[src/rtl/addsub_result_accumulator_pkg.sv]
// Shared types for the add/sub result accumulator: frame FSM states and
// the add/subtract mode encodings used by the term decoder.
package addsub_result_accumulator_pkg;

  typedef enum logic [1:0] {
    IDLE = 2'd0,
    ACC  = 2'd1,
    HOLD = 2'd2
  } state_t;

  localparam logic MODE_ADD = 1'b0;
  localparam logic MODE_SUB = 1'b1;

endpackage

[src/rtl/addsub_term_decode.sv]
// Maps one 4-bit add/sub stage result {m, cout, r} to a signed 6-bit term:
// add -> +{cout,r}, subtract with borrow-free carry -> +r, otherwise -r.
module addsub_term_decode
  import addsub_result_accumulator_pkg::*;
(
  input  logic              m,
  input  logic              cout,
  input  logic [3:0]        r,
  output logic signed [5:0] term
);

  // Carry-out in subtract mode means the true difference was non-negative.
  always_comb begin
    term = 6'sd0;
    case ({m, cout})
      {MODE_ADD, 1'b0}: term = {2'b00, r};
      {MODE_ADD, 1'b1}: term = {2'b01, r};
      {MODE_SUB, 1'b1}: term = {2'b00, r};
      {MODE_SUB, 1'b0}: term = -$signed({2'b00, r});
      default:          term = 6'sd0;
    endcase
  end

endmodule

[src/rtl/addsub_result_accumulator.sv]
// Sums FRAME_LEN add/sub results per frame and presents the signed sum with a
// sticky overflow flag. Define ACC_SATURATE_EN to clamp instead of wrap.
module addsub_result_accumulator
  import addsub_result_accumulator_pkg::*;
#(
  parameter int FRAME_LEN = 4,
  parameter int ACC_W     = 8
) (
  input  logic                    clk,
  input  logic                    rst,
  input  logic                    in_valid,
  output logic                    in_ready,
  input  logic [3:0]              in_r,
  input  logic                    in_cout,
  input  logic                    in_m,
  input  logic                    clear,
  output logic                    out_valid,
  input  logic                    out_ready,
  output logic signed [ACC_W-1:0] out_sum,
  output logic                    out_ovf
);

  localparam int CNT_W = $clog2(FRAME_LEN + 1);
  localparam logic [CNT_W-1:0] CNT_LAST = CNT_W'(FRAME_LEN - 1);
  localparam logic [CNT_W-1:0] CNT_ONE  = CNT_W'(1);
  localparam logic signed [ACC_W-1:0] ACC_MAX = {1'b0, {(ACC_W-1){1'b1}}};
  localparam logic signed [ACC_W-1:0] ACC_MIN = {1'b1, {(ACC_W-1){1'b0}}};

  state_t                  state;
  logic signed [ACC_W-1:0] acc;
  logic [CNT_W-1:0]        count;
  logic                    ovf;

  logic signed [5:0]       term;
  logic signed [ACC_W:0]   term_ext;
  logic signed [ACC_W:0]   sum_wide;
  logic                    step_ovf;
  logic signed [ACC_W-1:0] acc_next;
  logic                    ovf_next;
  logic                    accept;

  addsub_term_decode u_term_decode (
    .m    (in_m),
    .cout (in_cout),
    .r    (in_r),
    .term (term)
  );

  assign in_ready = (state != HOLD);
  assign accept   = in_valid && in_ready && !clear;

  // One extra bit of headroom exposes overflow as a mismatch of the top two bits.
  always_comb begin
    term_ext = {{(ACC_W-5){term[5]}}, term};
    sum_wide = {acc[ACC_W-1], acc} + term_ext;
    step_ovf = sum_wide[ACC_W] ^ sum_wide[ACC_W-1];
    ovf_next = ovf | step_ovf;
`ifdef ACC_SATURATE_EN
    if (step_ovf) begin
      acc_next = sum_wide[ACC_W] ? ACC_MIN : ACC_MAX;
    end else begin
      acc_next = sum_wide[ACC_W-1:0];
    end
`else
    acc_next = sum_wide[ACC_W-1:0];
`endif
  end

  // Frame FSM and accumulator; rst beats clear, clear beats both handshakes.
  always_ff @(posedge clk) begin
    if (rst || clear) begin
      state     <= IDLE;
      acc       <= '0;
      count     <= '0;
      ovf       <= 1'b0;
      out_valid <= 1'b0;
      out_sum   <= '0;
      out_ovf   <= 1'b0;
    end else begin
      case (state)
        IDLE, ACC: begin
          if (accept) begin
            acc   <= acc_next;
            ovf   <= ovf_next;
            count <= count + CNT_ONE;
            if (count == CNT_LAST) begin
              state     <= HOLD;
              out_valid <= 1'b1;
              out_sum   <= acc_next;
              out_ovf   <= ovf_next;
            end else begin
              state <= ACC;
            end
          end
        end
        HOLD: begin
          if (out_ready) begin
            state     <= IDLE;
            acc       <= '0;
            count     <= '0;
            ovf       <= 1'b0;
            out_valid <= 1'b0;
            out_sum   <= '0;
            out_ovf   <= 1'b0;
          end
        end
        default: begin
          state     <= IDLE;
          acc       <= '0;
          count     <= '0;
          ovf       <= 1'b0;
          out_valid <= 1'b0;
          out_sum   <= '0;
          out_ovf   <= 1'b0;
        end
      endcase
    end
  end

endmodule

[config.mk]
export PLATFORM = asap7
export DESIGN_NAME = addsub_result_accumulator
export DESIGN_NICKNAME = d
export VERILOG_FILES = /design/src/rtl/addsub_result_accumulator_pkg.sv /design/src/rtl/addsub_term_decode.sv /design/src/rtl/addsub_result_accumulator.sv
export SDC_FILE = /design/constraint.sdc
export NUM_CORES = 1
export LEC_CHECK = 0
export BUFFER_PORTS_ARGS = -buffer_cell BUFx2_ASAP7_75t_R
export CORE_ASPECT_RATIO = 0.6
export CORE_MARGIN = 2
export CORE_UTILIZATION = 30
export CORNER = BC
export CTS_CLUSTER_SIZE = 30
export DETAILED_ROUTE_END_ITERATION = 12
export PLACE_DENSITY = 0.5
export REMOVE_ABC_BUFFERS = 1
export SLEW_MARGIN = 20
export SYNTH_ARGS = -nofsm -noshare
export SYNTH_HDL_FRONTEND = slang
export SYNTH_HIERARCHICAL = 1
export SYNTH_MINIMUM_KEEP_SIZE = 0
export SYNTH_SLANG_ARGS = --single-unit
[constraint.sdc]
# times in ps, capacitances in fF
create_clock -name clk -period 310 [get_ports clk]
set_clock_uncertainty 15 [all_clocks]
set_input_delay 15.5 -clock clk [delete_from_list [all_inputs] [get_ports clk]]
set_output_delay 15.5 -clock clk [all_outputs]
set_load 0.5 [all_outputs]
[asap7_excerpts/config.mk]
# From asap7/config.mk (excerpt)
# The design's config.mk overrides what is set with ?=.
export DONT_USE_CELLS          = *x1p*_ASAP7* *xp*_ASAP7*
export DONT_USE_CELLS          += SDF* ICG*
export IO_PLACER_H             ?= M4
export IO_PLACER_V             ?= M5
export PLACE_DENSITY ?= 0.60
export MIN_ROUTING_LAYER       ?= M2
export MIN_CLK_ROUTING_LAYER   ?= M4
export MAX_ROUTING_LAYER       ?= M7
[asap7_excerpts/tech.lef]
# From asap7/lef/asap7_tech_1x_201209.lef (excerpt)
LAYER M1
  TYPE ROUTING ;
  DIRECTION VERTICAL ;
  PITCH 0.036 ;
  WIDTH 0.018 ;
END M1
LAYER M2
  TYPE ROUTING ;
  DIRECTION HORIZONTAL ;
  WIDTH 0.018 ;
  PITCH 0.045 0.036 ;
END M2
LAYER M3
  TYPE ROUTING ;
  DIRECTION VERTICAL ;
  PITCH 0.036 ;
  WIDTH 0.018 ;
END M3
LAYER M4
  TYPE ROUTING ;
  DIRECTION HORIZONTAL ;
  PITCH 0.048 ;
  WIDTH 0.024 ;
END M4
LAYER M5
  TYPE ROUTING ;
  DIRECTION VERTICAL ;
  PITCH 0.048 ;
  WIDTH 0.024 ;
END M5
LAYER M6
  TYPE ROUTING ;
  DIRECTION HORIZONTAL ;
  PITCH 0.064 ;
  WIDTH 0.032 ;
END M6
LAYER M7
  TYPE ROUTING ;
  DIRECTION VERTICAL ;
  PITCH 0.064 ;
  WIDTH 0.032 ;
  TYPE ROUTING ;
  DIRECTION VERTICAL ;
END M7
# From asap7/lef/asap7sc7p5t_28_R_1x_220121a.lef (excerpt)
SITE asap7sc7p5t
  CLASS CORE ;
  SIZE 0.054 BY 0.270 ;
END asap7sc7p5t
[asap7_excerpts/setRC.tcl]
# From asap7/setRC.tcl (excerpt)
# Resistance in kohm and capacitance in fF, per um of wire. Final timing uses extracted values instead.
set_layer_rc -layer M2 -resistance 4.62311E-02 -capacitance 1.84542E-01
set_layer_rc -layer M3 -resistance 3.63251E-02 -capacitance 1.53955E-01
set_layer_rc -layer M4 -resistance 2.03083E-02 -capacitance 1.89434E-01
set_layer_rc -layer M5 -resistance 1.93005E-02 -capacitance 1.71593E-01
set_layer_rc -layer M6 -resistance 1.18619E-02 -capacitance 1.76146E-01
set_layer_rc -layer M7 -resistance 1.25311E-02 -capacitance 1.47030E-01
set_wire_rc -signal -resistance 3.23151E-02 -capacitance 1.73323E-01
set_wire_rc -clock -resistance 5.13971E-02 -capacitance 1.44549E-01
[asap7_excerpts/cells.lib]
/* Excerpt of the cell library that the flow read, with its values unchanged. It holds, for a
   selection of cell families, the type with the most total area after synthesis (run 1). Some cells
   of the worst setup path after layout (run 1) are included. Some of that path's arcs have their
   delay table, in full. Of an arc's conditions, only those that set its delay on the path are kept.
   Further tables are examples, with their first few index points only. Units and nominal
   conditions, the same in each file, are given once. Everything else is left out. */
/* asap7/lib/NLDM/asap7sc7p5t_AO_RVT_FF_nldm_211120.lib.gz */
library (asap7sc7p5t_AO_RVT_FF_nldm_211120) {
  delay_model : table_lookup;
  capacitive_load_unit (1,ff);
  leakage_power_unit : "1pW";
  time_unit : "1ps";
  voltage_unit : "1V";
  nom_temperature : 0;
  nom_voltage : 0.77;
  operating_conditions (PVT_0P77V_0C) {
    process : 1;
    temperature : 0;
    voltage : 0.77;
  }
  lu_table_template (delay_template_7x7_x1) {
    variable_1 : input_net_transition;
    variable_2 : total_output_net_capacitance;
  }
  cell (AO21x1_ASAP7_75t_R) {
    area : 0.08748;
    leakage_power () {
      value : 82.0151;
    }
    pin (Y) {
      direction : output;
      function : "(A1 * A2) + (B)";
    }
    pin (A1) {
      direction : input;
      capacitance : 0.620008;
      rise_capacitance : 0.620008;
      fall_capacitance : 0.611597;
    }
    pin (A2) {
      direction : input;
      capacitance : 0.634173;
      rise_capacitance : 0.634173;
      fall_capacitance : 0.634001;
    }
    pin (B) {
      direction : input;
      capacitance : 0.634463;
      rise_capacitance : 0.626818;
      fall_capacitance : 0.634463;
    }
  }
  cell (AO32x1_ASAP7_75t_R) {
    area : 0.11664;
    pin (Y) {
      direction : output;
      function : "(A1 * A2 * A3) + (B1 * B2)";
      timing () {
        related_pin : "B1";
        timing_sense : positive_unate;
        timing_type : combinational;
        when : "(A1 * A2 * !A3 * B2)";
        cell_rise (delay_template_7x7_x1) {
          index_1 ("5, 10, 20, 40, 80, 160, 320");
          index_2 ("0.72, 1.44, 2.88, 5.76, 11.52, 23.04, 46.08");
          values ( \
            "16.8329, 19.613, 24.254, 32.4048, 47.7453, 77.9582, 138.234", \
            "18.3232, 21.0975, 25.7432, 33.883, 49.1919, 79.4527, 139.728", \
            "20.9916, 23.7609, 28.403, 36.5695, 51.9224, 82.1477, 142.43", \
            "25.0875, 27.9222, 32.6875, 40.9668, 56.3739, 86.591, 146.889", \
            "30.5432, 33.4858, 38.3202, 46.7112, 62.3064, 92.6008, 152.949", \
            "37.4331, 40.6787, 45.7846, 54.3027, 69.8692, 100.239, 161.05", \
            "45.7148, 49.4236, 55.0615, 64.0474, 79.7327, 110.122, 170.542" \
          );
        }
      }
    }
    pin (A1) {
      direction : input;
      capacitance : 0.555933;
      rise_capacitance : 0.551033;
      fall_capacitance : 0.555933;
    }
    pin (A2) {
      direction : input;
      capacitance : 0.469737;
      rise_capacitance : 0.469737;
      fall_capacitance : 0.466388;
    }
    pin (A3) {
      direction : input;
      capacitance : 0.517448;
      rise_capacitance : 0.517448;
      fall_capacitance : 0.513832;
    }
    pin (B1) {
      direction : input;
      capacitance : 0.485909;
      rise_capacitance : 0.485159;
      fall_capacitance : 0.485909;
    }
    pin (B2) {
      direction : input;
      capacitance : 0.443089;
      rise_capacitance : 0.443089;
      fall_capacitance : 0.437955;
    }
  }
}
/* asap7/lib/NLDM/asap7sc7p5t_INVBUF_RVT_FF_nldm_220122.lib.gz */
library (asap7sc7p5t_INVBUF_RVT_FF_nldm_211120) {
  cell (INVx1_ASAP7_75t_R) {
    area : 0.04374;
    leakage_power () {
      value : 32.6162;
    }
    pin (Y) {
      direction : output;
      function : "!A";
    }
    pin (A) {
      direction : input;
      capacitance : 0.683716;
      rise_capacitance : 0.683678;
      fall_capacitance : 0.683716;
    }
  }
}
/* asap7/lib/NLDM/asap7sc7p5t_OA_RVT_FF_nldm_211120.lib.gz */
library (asap7sc7p5t_OA_RVT_FF_nldm_211120) {
  cell (OA211x2_ASAP7_75t_R) {
    area : 0.11664;
    leakage_power () {
      value : 109.87;
    }
    pin (Y) {
      direction : output;
      function : "(A1 * B * C) + (A2 * B * C)";
    }
    pin (A1) {
      direction : input;
      capacitance : 0.541166;
      rise_capacitance : 0.536639;
      fall_capacitance : 0.541166;
    }
    pin (A2) {
      direction : input;
      capacitance : 0.570419;
      rise_capacitance : 0.570067;
      fall_capacitance : 0.570419;
    }
    pin (B) {
      direction : input;
      capacitance : 0.437017;
      rise_capacitance : 0.437017;
      fall_capacitance : 0.430291;
    }
    pin (C) {
      direction : input;
      capacitance : 0.447261;
      rise_capacitance : 0.447261;
      fall_capacitance : 0.439142;
    }
  }
}
/* asap7/lib/NLDM/asap7sc7p5t_SIMPLE_RVT_FF_nldm_211120.lib.gz */
library (asap7sc7p5t_SIMPLE_RVT_FF_nldm_250407) {
  lu_table_template (delay_template_7x7) {
    variable_1 : input_net_transition;
    variable_2 : total_output_net_capacitance;
  }
  cell (AND2x2_ASAP7_75t_R) {
    area : 0.08748;
    cell_leakage_power : 91.3895;
    leakage_power () {
      value : 91.3895;
    }
    pin (Y) {
      direction : output;
      function : "(A * B)";
      timing () {
        related_pin : "A";
        timing_sense : positive_unate;
        timing_type : combinational;
        cell_fall (delay_template_7x7) {
          index_1 ("5, 10, 20, 40, 80, 160, 320");
          index_2 ("1.44, 2.88, 5.76, 11.52, 23.04, 46.08, 92.16");
          values ( \
            "14.7889, 17.0451, 20.8803, 27.86, 41.3652, 68.1907, 121.715", \
            "16.4898, 18.7461, 22.5859, 29.5735, 43.0813, 69.8785, 123.438", \
            "19.8157, 22.0731, 25.917, 32.9184, 46.4411, 73.2667, 126.787", \
            "25.0816, 27.4386, 31.3662, 38.4146, 51.9648, 78.7589, 132.277", \
            "32.54, 35.0937, 39.1746, 46.3279, 59.9448, 86.7175, 140.217", \
            "43.3031, 46.1448, 50.5439, 57.8752, 71.442, 98.2539, 151.8", \
            "59.4116, 62.6412, 67.507, 75.2738, 89.032, 115.719, 169.205" \
          );
        }
      }
    }
    pin (A) {
      direction : input;
      capacitance : 0.565527;
      rise_capacitance : 0.565527;
      fall_capacitance : 0.554236;
    }
    pin (B) {
      direction : input;
      capacitance : 0.577011;
      rise_capacitance : 0.576139;
      fall_capacitance : 0.577011;
    }
  }
}
/* asap7/lib/NLDM/asap7sc7p5t_SEQ_RVT_FF_nldm_220123.lib */
library (asap7sc7p5t_SEQ_RVT_FF_nldm_220123) {
  power_lut_template (passive_power_template_7x1) {
    variable_1 : input_transition_time;
  }
  cell (DFFHQNx1_ASAP7_75t_R) {
    area : 0.2916;
    leakage_power () {
      value : 150.698;
    }
    pin (QN) {
      direction : output;
      function : "IQN";
    }
    pin (CLK) {
      direction : input;
      capacitance : 0.52201;
      rise_capacitance : 0.517449;
      fall_capacitance : 0.52201;
      internal_power () {
        when : "(!D * !QN)";
        fall_power (passive_power_template_7x1) {
          index_1 ("5, 10");
          values ( \
            "0.729938, 0.724046" \
          );
        }
      }
    }
    pin (D) {
      direction : input;
      capacitance : 0.62135;
      rise_capacitance : 0.62135;
      fall_capacitance : 0.619256;
    }
    ff (IQN,IQNN) {
      clocked_on : "CLK";
      next_state : "!D";
    }
  }
}
After elaboration in Yosys (flattened, before gate mapping)
Index checks and enable logic that the tools add are counted.
{"block": "word_totals", "out_inout_bits": 11, "ff_bits": 24, "word_cells": 55, "inputBits": 11}
{"block": "op_classes", "eq_ne": 10, "mux": 23, "bitwise_logic": 2, "n_addsub": 3, "reduce_logical": 10}
{"op": "$mux 8", "n": 4}
{"op": "$pmux 8 s2", "n": 2}
{"op": "$pmux 6 s3", "n": 1}
{"op": "$add 8x6->9", "n": 1}
{"op": "$ne 2x2->1 const B", "n": 4}
{"op": "$eq 2x2->1 const B", "n": 3}
{"op": "$mux 1", "n": 6}
{"op": "$mux 2", "n": 3}
{"op": "$mux 3", "n": 2}
{"op": "$neg 4->6", "n": 1}
{"op": "$pmux 1 s2", "n": 3}
{"op": "$pmux 3 s2", "n": 1}
{"op": "$eq 2x1->1 const B", "n": 2}
{"op": "$logic_not 2->1", "n": 2}
{"op": "$pmux 2 s2", "n": 1}
{"op": "$reduce_or 2->1", "n": 2}
{"op": "$add 3x1->3 const B", "n": 1}
{"op": "$eq 3x2->1 const B", "n": 1}
{"op": "$reduce_and 3->1", "n": 1}
{"op": "$logic_and 1x1->1", "n": 2}
{"op": "$reduce_and 2->1", "n": 1}
{"op": "$logic_not 1->1", "n": 1}
{"op": "$logic_or 1x1->1", "n": 1}
{"op": "$or 1x1->1", "n": 1}
{"op": "$xor 1x1->1", "n": 1}

Logic depth before layout (Yosys ltp)
Gate-level depths: netlist (run 1).
{"block": "depth", "ltp_word": 9, "depth_mapped": 12, "depth_no_buf": 12}

Hierarchy
The synthesis (run 1) kept the hierarchy.
{"module": "addsub_result_accumulator", "instances": 1, "cells_per_inst": 171, "area_each_um2": 21.243, "seq_area_each_um2": 6.998}
{"module": "addsub_term_decode", "instances": 1, "cells_per_inst": 13, "area_each_um2": 1.385, "seq_area_each_um2": 0.000}

Least setup slack after synthesis (run 1)
OpenSTA, ideal clock, no wires.
{"block": "synth_timing", "path_kind": "input port to flip-flop", "startpoint": "input in_cout", "endpoint": "register ovf", "t_required_ps": 279.6, "cell_stages": 12, "t_arrival_ps": 242.9, "setup_time_ps": 15.4, "path_slack_ps": 36.7, "path_buffers": 0, "path_cell_list": "INVx1 -> AND3x1 -> XOR2x2 -> FAx1 -> INVx1 -> FAx1 -> INVx1 -> MAJx2 -> AO221x1 -> OA211x2 -> XOR2x2 -> AO32x1"}
{"block": "synth_via", "elab_chain_cells": 8, "elab_cells_between_ends": 11, "cone_classes": "add/sub (1); eq/ne (3); mux (3); bitwise (2); reduce/logical (2)"}
{"item": "from (decl)", "line": "addsub_result_accumulator.sv:14", "rtl": "input logic in_cout,"}
{"item": "$eq 2x2->1 / $logic_not 2->1 (equally long branches)", "line": "addsub_term_decode.sv:15", "rtl": "case ({m, cout})"}
{"item": "$reduce_or 2->1 (no line)"}
{"item": "$pmux 6 s3 *", "line": "addsub_term_decode.sv:15"}
{"item": "via term[1]", "line": "addsub_result_accumulator.sv:34", "rtl": "logic signed [5:0] term;"}
{"item": "$add 8x6->9 *", "line": "addsub_result_accumulator.sv:55", "rtl": "sum_wide = {acc[ACC_W-1], acc} + term_ext;"}
{"item": "$xor 1x1->1 *", "line": "addsub_result_accumulator.sv:56", "rtl": "step_ovf = sum_wide[ACC_W] ^ sum_wide[ACC_W-1];"}
{"item": "$or 1x1->1 *", "line": "addsub_result_accumulator.sv:57", "rtl": "ovf_next = ovf | step_ovf;"}
{"item": "$mux 1 *", "line": "addsub_result_accumulator.sv:82", "rtl": "if (accept) begin"}
{"item": "$pmux 1 s2 *", "line": "addsub_result_accumulator.sv:80", "rtl": "case (state)"}
{"item": "to (signal assigned)", "line": "addsub_result_accumulator.sv:84", "rtl": "ovf <= ovf_next;"}
{"item": "to (decl)", "line": "addsub_result_accumulator.sv:32", "rtl": "logic ovf;"}
The timed path passes the listed nets; every way through them passes the cells marked *. The select of a mux whose other input is x is not followed.
A chain may end at the register's enable or synchronous reset.

Worst setup path in the final report (run 1)
{"block": "layout_timing", "startpoint": "register acc[0]", "endpoint": "register ovf"}
{"block": "layout_via", "elab_chain_cells": 5}
{"item": "from (decl)", "line": "addsub_result_accumulator.sv:30", "rtl": "logic signed [ACC_W-1:0] acc;"}
{"item": "from (signal assigned)", "line": "addsub_result_accumulator.sv:83", "rtl": "acc <= acc_next;"}
{"item": "$add 8x6->9", "line": "addsub_result_accumulator.sv:55"}
{"item": "$xor 1x1->1", "line": "addsub_result_accumulator.sv:56"}
{"item": "$or 1x1->1", "line": "addsub_result_accumulator.sv:57"}
{"item": "$mux 1", "line": "addsub_result_accumulator.sv:82"}
{"item": "$pmux 1 s2", "line": "addsub_result_accumulator.sv:80"}
Every way passes these cells. The select of a mux whose other input is x is not followed.

The excerpt's cells in the synthesized netlist (run 1)
{"cell": "DFFHQNx1", "n": 24, "area_um2": 6.998}
{"cell": "OA211x2", "n": 13, "area_um2": 1.516}
{"cell": "AO21x1", "n": 15, "area_um2": 1.312}
{"cell": "INVx1", "n": 27, "area_um2": 1.181}
{"cell": "AND2x2", "n": 12, "area_um2": 1.050}
{"cell": "AO32x1", "n": 7, "area_um2": 0.816}
{"cell": "types not in the excerpt (26)", "n": 86, "area_um2": 9.754}
{"cell": "all cells", "n": 184, "area_um2": 22.628}

Worst setup path after layout (run 1), arc by arc
With extracted wires. A load is pins plus wire; the timer also models wire resistance, so a delay can differ from the table's value at that load.
{"block": "layout_launch", "path_kind": "flip-flop to flip-flop", "launch_clock_arrival_ps": 39.8}
{"cell": "DFFHQNx1", "pins": "CLK to QN", "edges": "rise to rise", "wire_delay_in_ps": 0.0, "input_slew_ps": 18.8, "fanout": 2, "load_cap_fF": 1.81, "arc_delay_ps": 42.3}
{"cell": "INVx1", "pins": "A to Y", "edges": "rise to fall", "wire_delay_in_ps": 0.0, "input_slew_ps": 19.7, "fanout": 2, "load_cap_fF": 1.23, "arc_delay_ps": 9.3}
{"cell": "AND2x2", "pins": "A to Y", "edges": "fall to fall", "wire_delay_in_ps": 0.1, "input_slew_ps": 11.0, "fanout": 1, "load_cap_fF": 1.77, "arc_delay_ps": 17.3}
{"cell": "FAx1", "pins": "CI to CON", "edges": "fall to rise", "wire_delay_in_ps": 0.1, "input_slew_ps": 8.2, "fanout": 1, "load_cap_fF": 0.73, "arc_delay_ps": 14.4}
{"cell": "INVx1", "pins": "A to Y", "edges": "rise to fall", "wire_delay_in_ps": 0.0, "input_slew_ps": 25.4, "fanout": 2, "load_cap_fF": 2.85, "arc_delay_ps": 15.4}
{"cell": "FAx1", "pins": "CI to CON", "edges": "fall to rise", "wire_delay_in_ps": 0.1, "input_slew_ps": 19.7, "fanout": 2, "load_cap_fF": 1.99, "arc_delay_ps": 24.7}
{"cell": "INVx1", "pins": "A to Y", "edges": "rise to fall", "wire_delay_in_ps": 0.1, "input_slew_ps": 38.4, "fanout": 1, "load_cap_fF": 1.15, "arc_delay_ps": 11.3}
{"cell": "MAJx2", "pins": "C to Y", "edges": "fall to fall", "wire_delay_in_ps": 0.1, "input_slew_ps": 14.1, "fanout": 3, "load_cap_fF": 2.43, "arc_delay_ps": 23.5}
{"cell": "AO221x1", "pins": "A2 to Y", "edges": "fall to fall", "wire_delay_in_ps": 0.2, "input_slew_ps": 11.6, "fanout": 1, "load_cap_fF": 0.56, "arc_delay_ps": 21.8}
{"cell": "OA211x2", "pins": "C to Y", "edges": "fall to fall", "wire_delay_in_ps": 0.0, "input_slew_ps": 8.2, "fanout": 1, "load_cap_fF": 1.15, "arc_delay_ps": 27.5}
{"cell": "XOR2x2", "pins": "B to Y", "edges": "fall to rise", "wire_delay_in_ps": 0.1, "input_slew_ps": 10.3, "fanout": 2, "load_cap_fF": 1.44, "arc_delay_ps": 25.4}
{"cell": "AO32x1", "pins": "B1 to Y", "edges": "rise to rise", "wire_delay_in_ps": 0.1, "input_slew_ps": 8.9, "fanout": 1, "load_cap_fF": 0.66, "arc_delay_ps": 17.8}
{"block": "layout_capture", "t_arrival_ps": 291.6, "t_required_ps": 328.1, "path_slack_ps": 36.4}

==> metrics.txt, run 1 <==
outcome=finished, final reports clean; critical path startpoint category=register; insertion delay to the later sink of the worst-skew pair=~40 ps; WHS Endpoint=acc[7]; Min-Delay Startpoint=clear; worst hold path cell count=5; Worst-Margin Slew=~120 ps; Die ar.=approximately 160 um^2; Mapped Avg Cell Area=0.1230 um^2; FMAX=3655 MHz; CP Capture Type=register; Setup TNS=0 ps; TritonCTS Sinks=24; Yosys reg bits=24; post-DP HPWL=357.7 um; routability cong.=around 0.56; Reg-to-Reg Start=acc[0]; max-cap violations=0; M2 WL=~230 um; M3 wire len=193 um; R2R cell count=11; IO Pins=22; largest net degree at the start of global routing=28; register area=between 6 and 7 um^2; Final Instance Area=25.57 um^2; Area Growth Syn to Fin=13.02%; H-tree levels=1; Num CTS Buffers=3; Max Buffers Root-to-Sink=2; Final ANT Viol Nets=0; routed len/inst=roughly 1.9 um; peak fanout along the critical path=3; Tot GR Track Use=about 3.6%; post-synthesis sequential area ratio=between 30% and 40%; PD cells=8905 nW/um^2; Core ar.=around 72 um^2; Slew headroom=between 60% and 70%; r2r setup slk=about 36 ps; Leak=17.33 nW; final hold violations=0; vias in the first global route=about 1,500; number of gates resized after CTS=0; TritonCTS clock tree=built; Synth cell types=32; final worst path period need=roughly 270 ps; routed vias/inst=about 6.6; RSZ-0062 raised after global routing=no; post-CTS setup buffer count=0; vias=1,669; Post-Synthesis Cells=approximately 180; crit share post-route=between 80% and 90%; Buffers on Ports=21; Antenna Diode Count=0; Reg clk slew, reported paths=about 19 ps; Area after DPL=24.83 um^2; First DRT Iteration DRCs=45; DR WL M4=39 um; Residual DRC=0; chip height=10.73 um; CP arrival=roughly 300 ps; final setup fails=0; Critical R2R Capture=ovf; cell row count=24; initial core utilization=31.39%; synthesized area=about 23 um^2; Detailed Routing Iterations Pass 1=2; Fillers=390; Hold/Removal Path Class=input port to register; Chip Width=roughly 15 um; Nets=roughly 220; multi-input logic area=13.56 um^2; Max rail drop VDD=between 2 and 3 mV; global route overflow=0; synth warn=33; fin. max-slew vios=0; Total Wirelength=about 480 um; Critical Path RT=~330 ps; first-pass GRT wire length=between 700 and 800 um; Crit Path Class=register to register; share of layout cells above drive strength 1=41.75%; root buf cell=BUFx4; hold buffer count at CTS=6
[worst max path at each step]
stage / from / end / slack (ps)
3_5_place_dp: in_cout / ovf / 14
6_report: acc[0] / ovf / 36
4_1_cts: acc[0] / ovf / 35
3_3_place_gp: in_cout / ovf / 15
5_1_grt: acc[0] / ovf / 26
2_1_floorplan: in_cout / ovf / 37
[metal layers]
| metal | share of wire [%] | GRT usage (%) | vias up |
|---|---|---|---|
| M1 | - | - | 672 |
| M2 | 48 | 9.124 | 899 |
| M3 | 40 | 6.007 | 83 |
| M4 | 8.2 | 1.850 | 15 |
| M5 | 3.1 | 0.6463 | 0 |
| M6 | 0 | 0 | 0 |
| M7 | 0 | 0 | - |
[where the power goes]
part / switching (mW) / total (mW) / internal (mW)
sequential: 0.00176 / 0.120 / 0.118
combinational: 0.0234 / 0.0484 / 0.0250
clock: 0.0360 / 0.0595 / 0.0235
total: 0.0611 / 0.228 / 0.167
[cells in the final DEF (no fill, tap or decap), drive strengths merged]
master,count
AO32,7
AOI211,1
XNOR2,6
OAI21,1
AO22,3
NOR2,8
XOR2,6
OR3,3
DFFHQN,24
BUF,31
FA,2
AND3,10
OR2,6
AO221,4
MAJ,3
OA211,13
AOI21,2
AO21,18
AOI221,1
AOI22,1
AND2,13
OA22,1
NAND2,8
OA21,4
AND4,2
INV,28
[cells in the mapped netlist, drive strengths merged]
cell type / number / share of area, %
AND4: 2 / 0.90
INV: 28 / 5.5
AO32: 7 / 3.6
AO22: 3 / 1.7
AO21: 18 / 7.2
XNOR2: 6 / 4.3
OAI21: 1 / 0.52
DFFHQN: 24 / 31
AOI211: 1 / 0.77
AND3: 10 / 3.9
AOI221: 1 / 0.90
MAJ: 3 / 1.7
OA211: 13 / 6.7
BUF: 9 / 3.6
XOR2: 6 / 4.3
AO221: 4 / 2.6
AND2: 13 / 5.3
FA: 2 / 1.8
OR3: 3 / 1.2
OA22: 1 / 0.64
OA21: 4 / 1.8
NAND2: 8 / 3.1
NOR2: 8 / 3.1
OR2: 6 / 2.3
AOI21: 2 / 1.0
AOI22: 1 / 0.64
[worst max-delay path: stages, from the launching register on]
cell      delay (ps)
DFFHQNx1          42
INVx1              9
AND2x2            17
FAx1              14
INVx1             15
FAx1              25
INVx1             11
MAJx2             24
AO221x1           22
OA211x2           28
XOR2x2            25
AO32x1            18
[kinds of logic after synthesis]
kind of cell / after synthesis / share of synthesized area [%]
flops: 24 / 30.93
buf+inv: 37 / 9.149
simple gates: 50 / 19.72
xor+xnor: 12 / 8.570
compound gates: 56 / 28.09
fa+ha+maj: 5 / 3.544
[area by class of cell]
type	instances	share of cell area, %
Tap cell	48	5.473
Inverter	28	4.903
Timing Repair Buffer	28	8.039
Clock buffer	3	1.197
Sequential cell	24	27.37
Multi-Input combinational cell	123	53.02
[registers in the layout (all words and copies together) (netlist names)]
name       flops
acc            8
out_sum        8
count          3
state          2
out_ovf        1
out_valid      1
ovf            1
[metrics by stage]
step	setup WS (ps)	total power, mW	hold WS, ps	std cells	utilization, %
after CTS	35.18	0.2301	7.789	254	35.48
after detailed placement	13.79	0.1715	27.62	245	34.45
final	36.43	0.2277	8.516	254	35.48
after global placement	14.89	0.1719	27.19	245	34.45
after floorplan	36.63	0.1634	12.99	175	-
after global routing	26.25	0.2348	9.677	254	35.48
Note: power is estimated with default switching activity, not from simulation.
==> inputs of run 2 (changes only) <==
Settings changed: ABC_CLOCK_PERIOD_IN_PS set to 310, CELL_PAD_IN_SITES_DETAIL_PLACEMENT set to 1, CELL_PAD_IN_SITES_GLOBAL_PLACEMENT set to 1, PLACE_DENSITY 0.5 to 0.59.
==> run 2 against run 1 <==
Net effect: total power up 0.19%; cell area up 0.29%; sequential power about the same.
==> metrics.txt, run 2 (synthesis results as in run 1) <==
CP Capture Type=register (unchanged); global route overflow=0 (unchanged); Top delay family on crit path=compound AO/OA/AOI/OAI gates (unchanged); routed vias/inst=6.635 (was 6.571); Total Wirelength=493 um (was 478 um); most common cell after layout, fill and taps aside=BUFx2; post-DP HPWL=383.8 um (was 357.7 um); largest registers=acc x8, out_sum x8, count x3 (unchanged); RSZ-0062 raised after global routing=no (unchanged); Max rail drop VDD=3.115 mV (was 2.595 mV); routability cong.=0.5491 (was 0.5613); peak fanout along the critical path=3 (unchanged); initial core utilization=31.39% (unchanged); first-pass GRT wire length=780 um (was 753 um); routed len/inst=1.933 um (was 1.882 um); TritonCTS clock tree=built (unchanged); Residual DRC=0 (unchanged); Antenna Diode Count=0 (unchanged); Max stage delay cell, worst path=DFFHQNx1 (unchanged); critical path startpoint category=register (unchanged); Slew headroom=62.59% (was 63.38%); PD cells=8897 nW/um^2 (was 8905 nW/um^2); vias=1,692 (was 1,669); Chip Width=15.21 um (unchanged); outcome=finished, final reports clean (unchanged); Worst-Margin Slew=119.7 ps (was 117.2 ps); Area Growth Syn to Fin=13.34% (was 13.02%); final hold violations=0 (unchanged); H-tree levels=1 (unchanged); Crit Path Class=register to register (unchanged); largest stage delay on the critical path=43 ps (was 42 ps); root buf cell=BUFx4 (unchanged); cell row count=24 (unchanged); First DRT Iteration DRCs=42 (was 45); Tot GR Track Use=3.719% (was 3.616%); TritonCTS Sinks=24 (unchanged); max-cap violations=0 (unchanged); Worst Path Buf+Inv=3 (unchanged); Core ar.=72.08 um^2 (unchanged); Critical Path RT=328 ps (about the same); Reg clk slew, reported paths=19 ps (about the same); Hold/Removal Path Class=input port to register (unchanged); chip height=10.73 um (unchanged); crit-path most repeated cell=INVx1 (unchanged); Fillers=442 (was 390); Area after DPL=24.83 um^2 (unchanged); FMAX=3631 MHz (was 3655 MHz); crit share post-route=88.83% (was 88.25%); number of gates resized after CTS=0 (unchanged); final setup fails=0 (unchanged); Die ar.=163.2 um^2 (unchanged); largest net degree at the start of global routing=28 (unchanged); IO Pins=22 (unchanged); vias in the first global route=1,557 (was 1,489); Nets=222 (was 221); Buffers on Ports=21 (unchanged); final worst path period need=275.4 ps (was 273.6 ps); worst-path cell chain=INVx1, AND2x2, FAx1, INVx1, FAx1, INVx1, MAJx2, AO221x1, OA211x2, XOR2x2, AO32x1 (unchanged); Setup TNS=0 ps (unchanged); share of layout cells above drive strength 1=42.03% (was 41.75%); Final ANT Viol Nets=0 (unchanged); Max Buffers Root-to-Sink=2 (unchanged); fin. max-slew vios=0 (unchanged); commonest non-fill, non-tap cells in the layout=BUFx2, INVx1, DFFHQNx1 (was INVx1, BUFx2, DFFHQNx1); CP arrival=293 ps (was 292 ps); Num CTS Buffers=3 (unchanged); insertion delay to the later sink of the worst-skew pair=40 ps (was 41 ps); Leak=17.37 nW (was 17.33 nW); Final Instance Area=25.65 um^2 (was 25.57 um^2); Detailed Routing Iterations Pass 1=2 (unchanged)
[run 2: final timing paths]
path / startpoint / to / slack [ps] / depth (start not counted)
max: acc[0] / ovf / 35 / 11
min: clear / state[0] / 10 / 5
max reg2reg: acc[0] / ovf / 35 / 11
min reg2reg: ovf / ovf / 31 / 2
[run 2: metal layers]
layer / wire length, um / global-route usage, % / share of wire (%) / vias up
M4: 40 / 2.289 / 8.1 / 15
M7: 0 / 0 / 0 / -
M2: 231 / 8.800 / 47 / 943
M1: - / - / - / 674
M5: 19 / 0.7239 / 3.9 / 2
M6: 0 / 0 / 0 / 0
M3: 202 / 6.352 / 41 / 58
[run 2: cell type report]
class	count	area, um^2	area share, %
inverters	28	1.254	4.889
multi-input cells	123	13.56	52.87
well taps	48	1.400	5.458
flip-flops and latches	24	6.998	27.29
repair buffers	29	2.129	8.300
clock buffers	3	0.3062	1.194
[run 2: what timing repair did]
item | 4_1_cts | 5_1_grt
setup buffers | 0 | 0
hold buffers | 7 | 0
endpoints found under the setup margin | 0 | 0
hold endpoints to repair | 5 | 0
[run 2: through the flow]
stage               std cells  hold slack (ps)  power, mW  setup WS [ps]  util, %
floorplan                 175            12.99     0.1634          36.63        -
global placement          245            27.55     0.1720          15.62    34.45
detailed placement        245            27.60     0.1717          12.79    34.45
CTS                       255            9.298     0.2300          33.25    35.58
global route              255            10.51     0.2351          24.21    35.58
finish                    255            10.18     0.2282          34.62    35.58
[run 2: worst min-delay path: stages]
cell and delay [ps]:
BUFx2 10, BUFx2 14, OR2x2 16, NOR2x1 10
OA21x2 13
[run 2: report_power, final]
part           internal (mW)  leakage, nW  total [mW]  switching, mW
Clock                 0.0235        0.228      0.0593         0.0357
Sequential             0.118         3.95       0.120        0.00178
Combinational         0.0252         13.2      0.0489         0.0237
Total                  0.167         17.4       0.228         0.0613
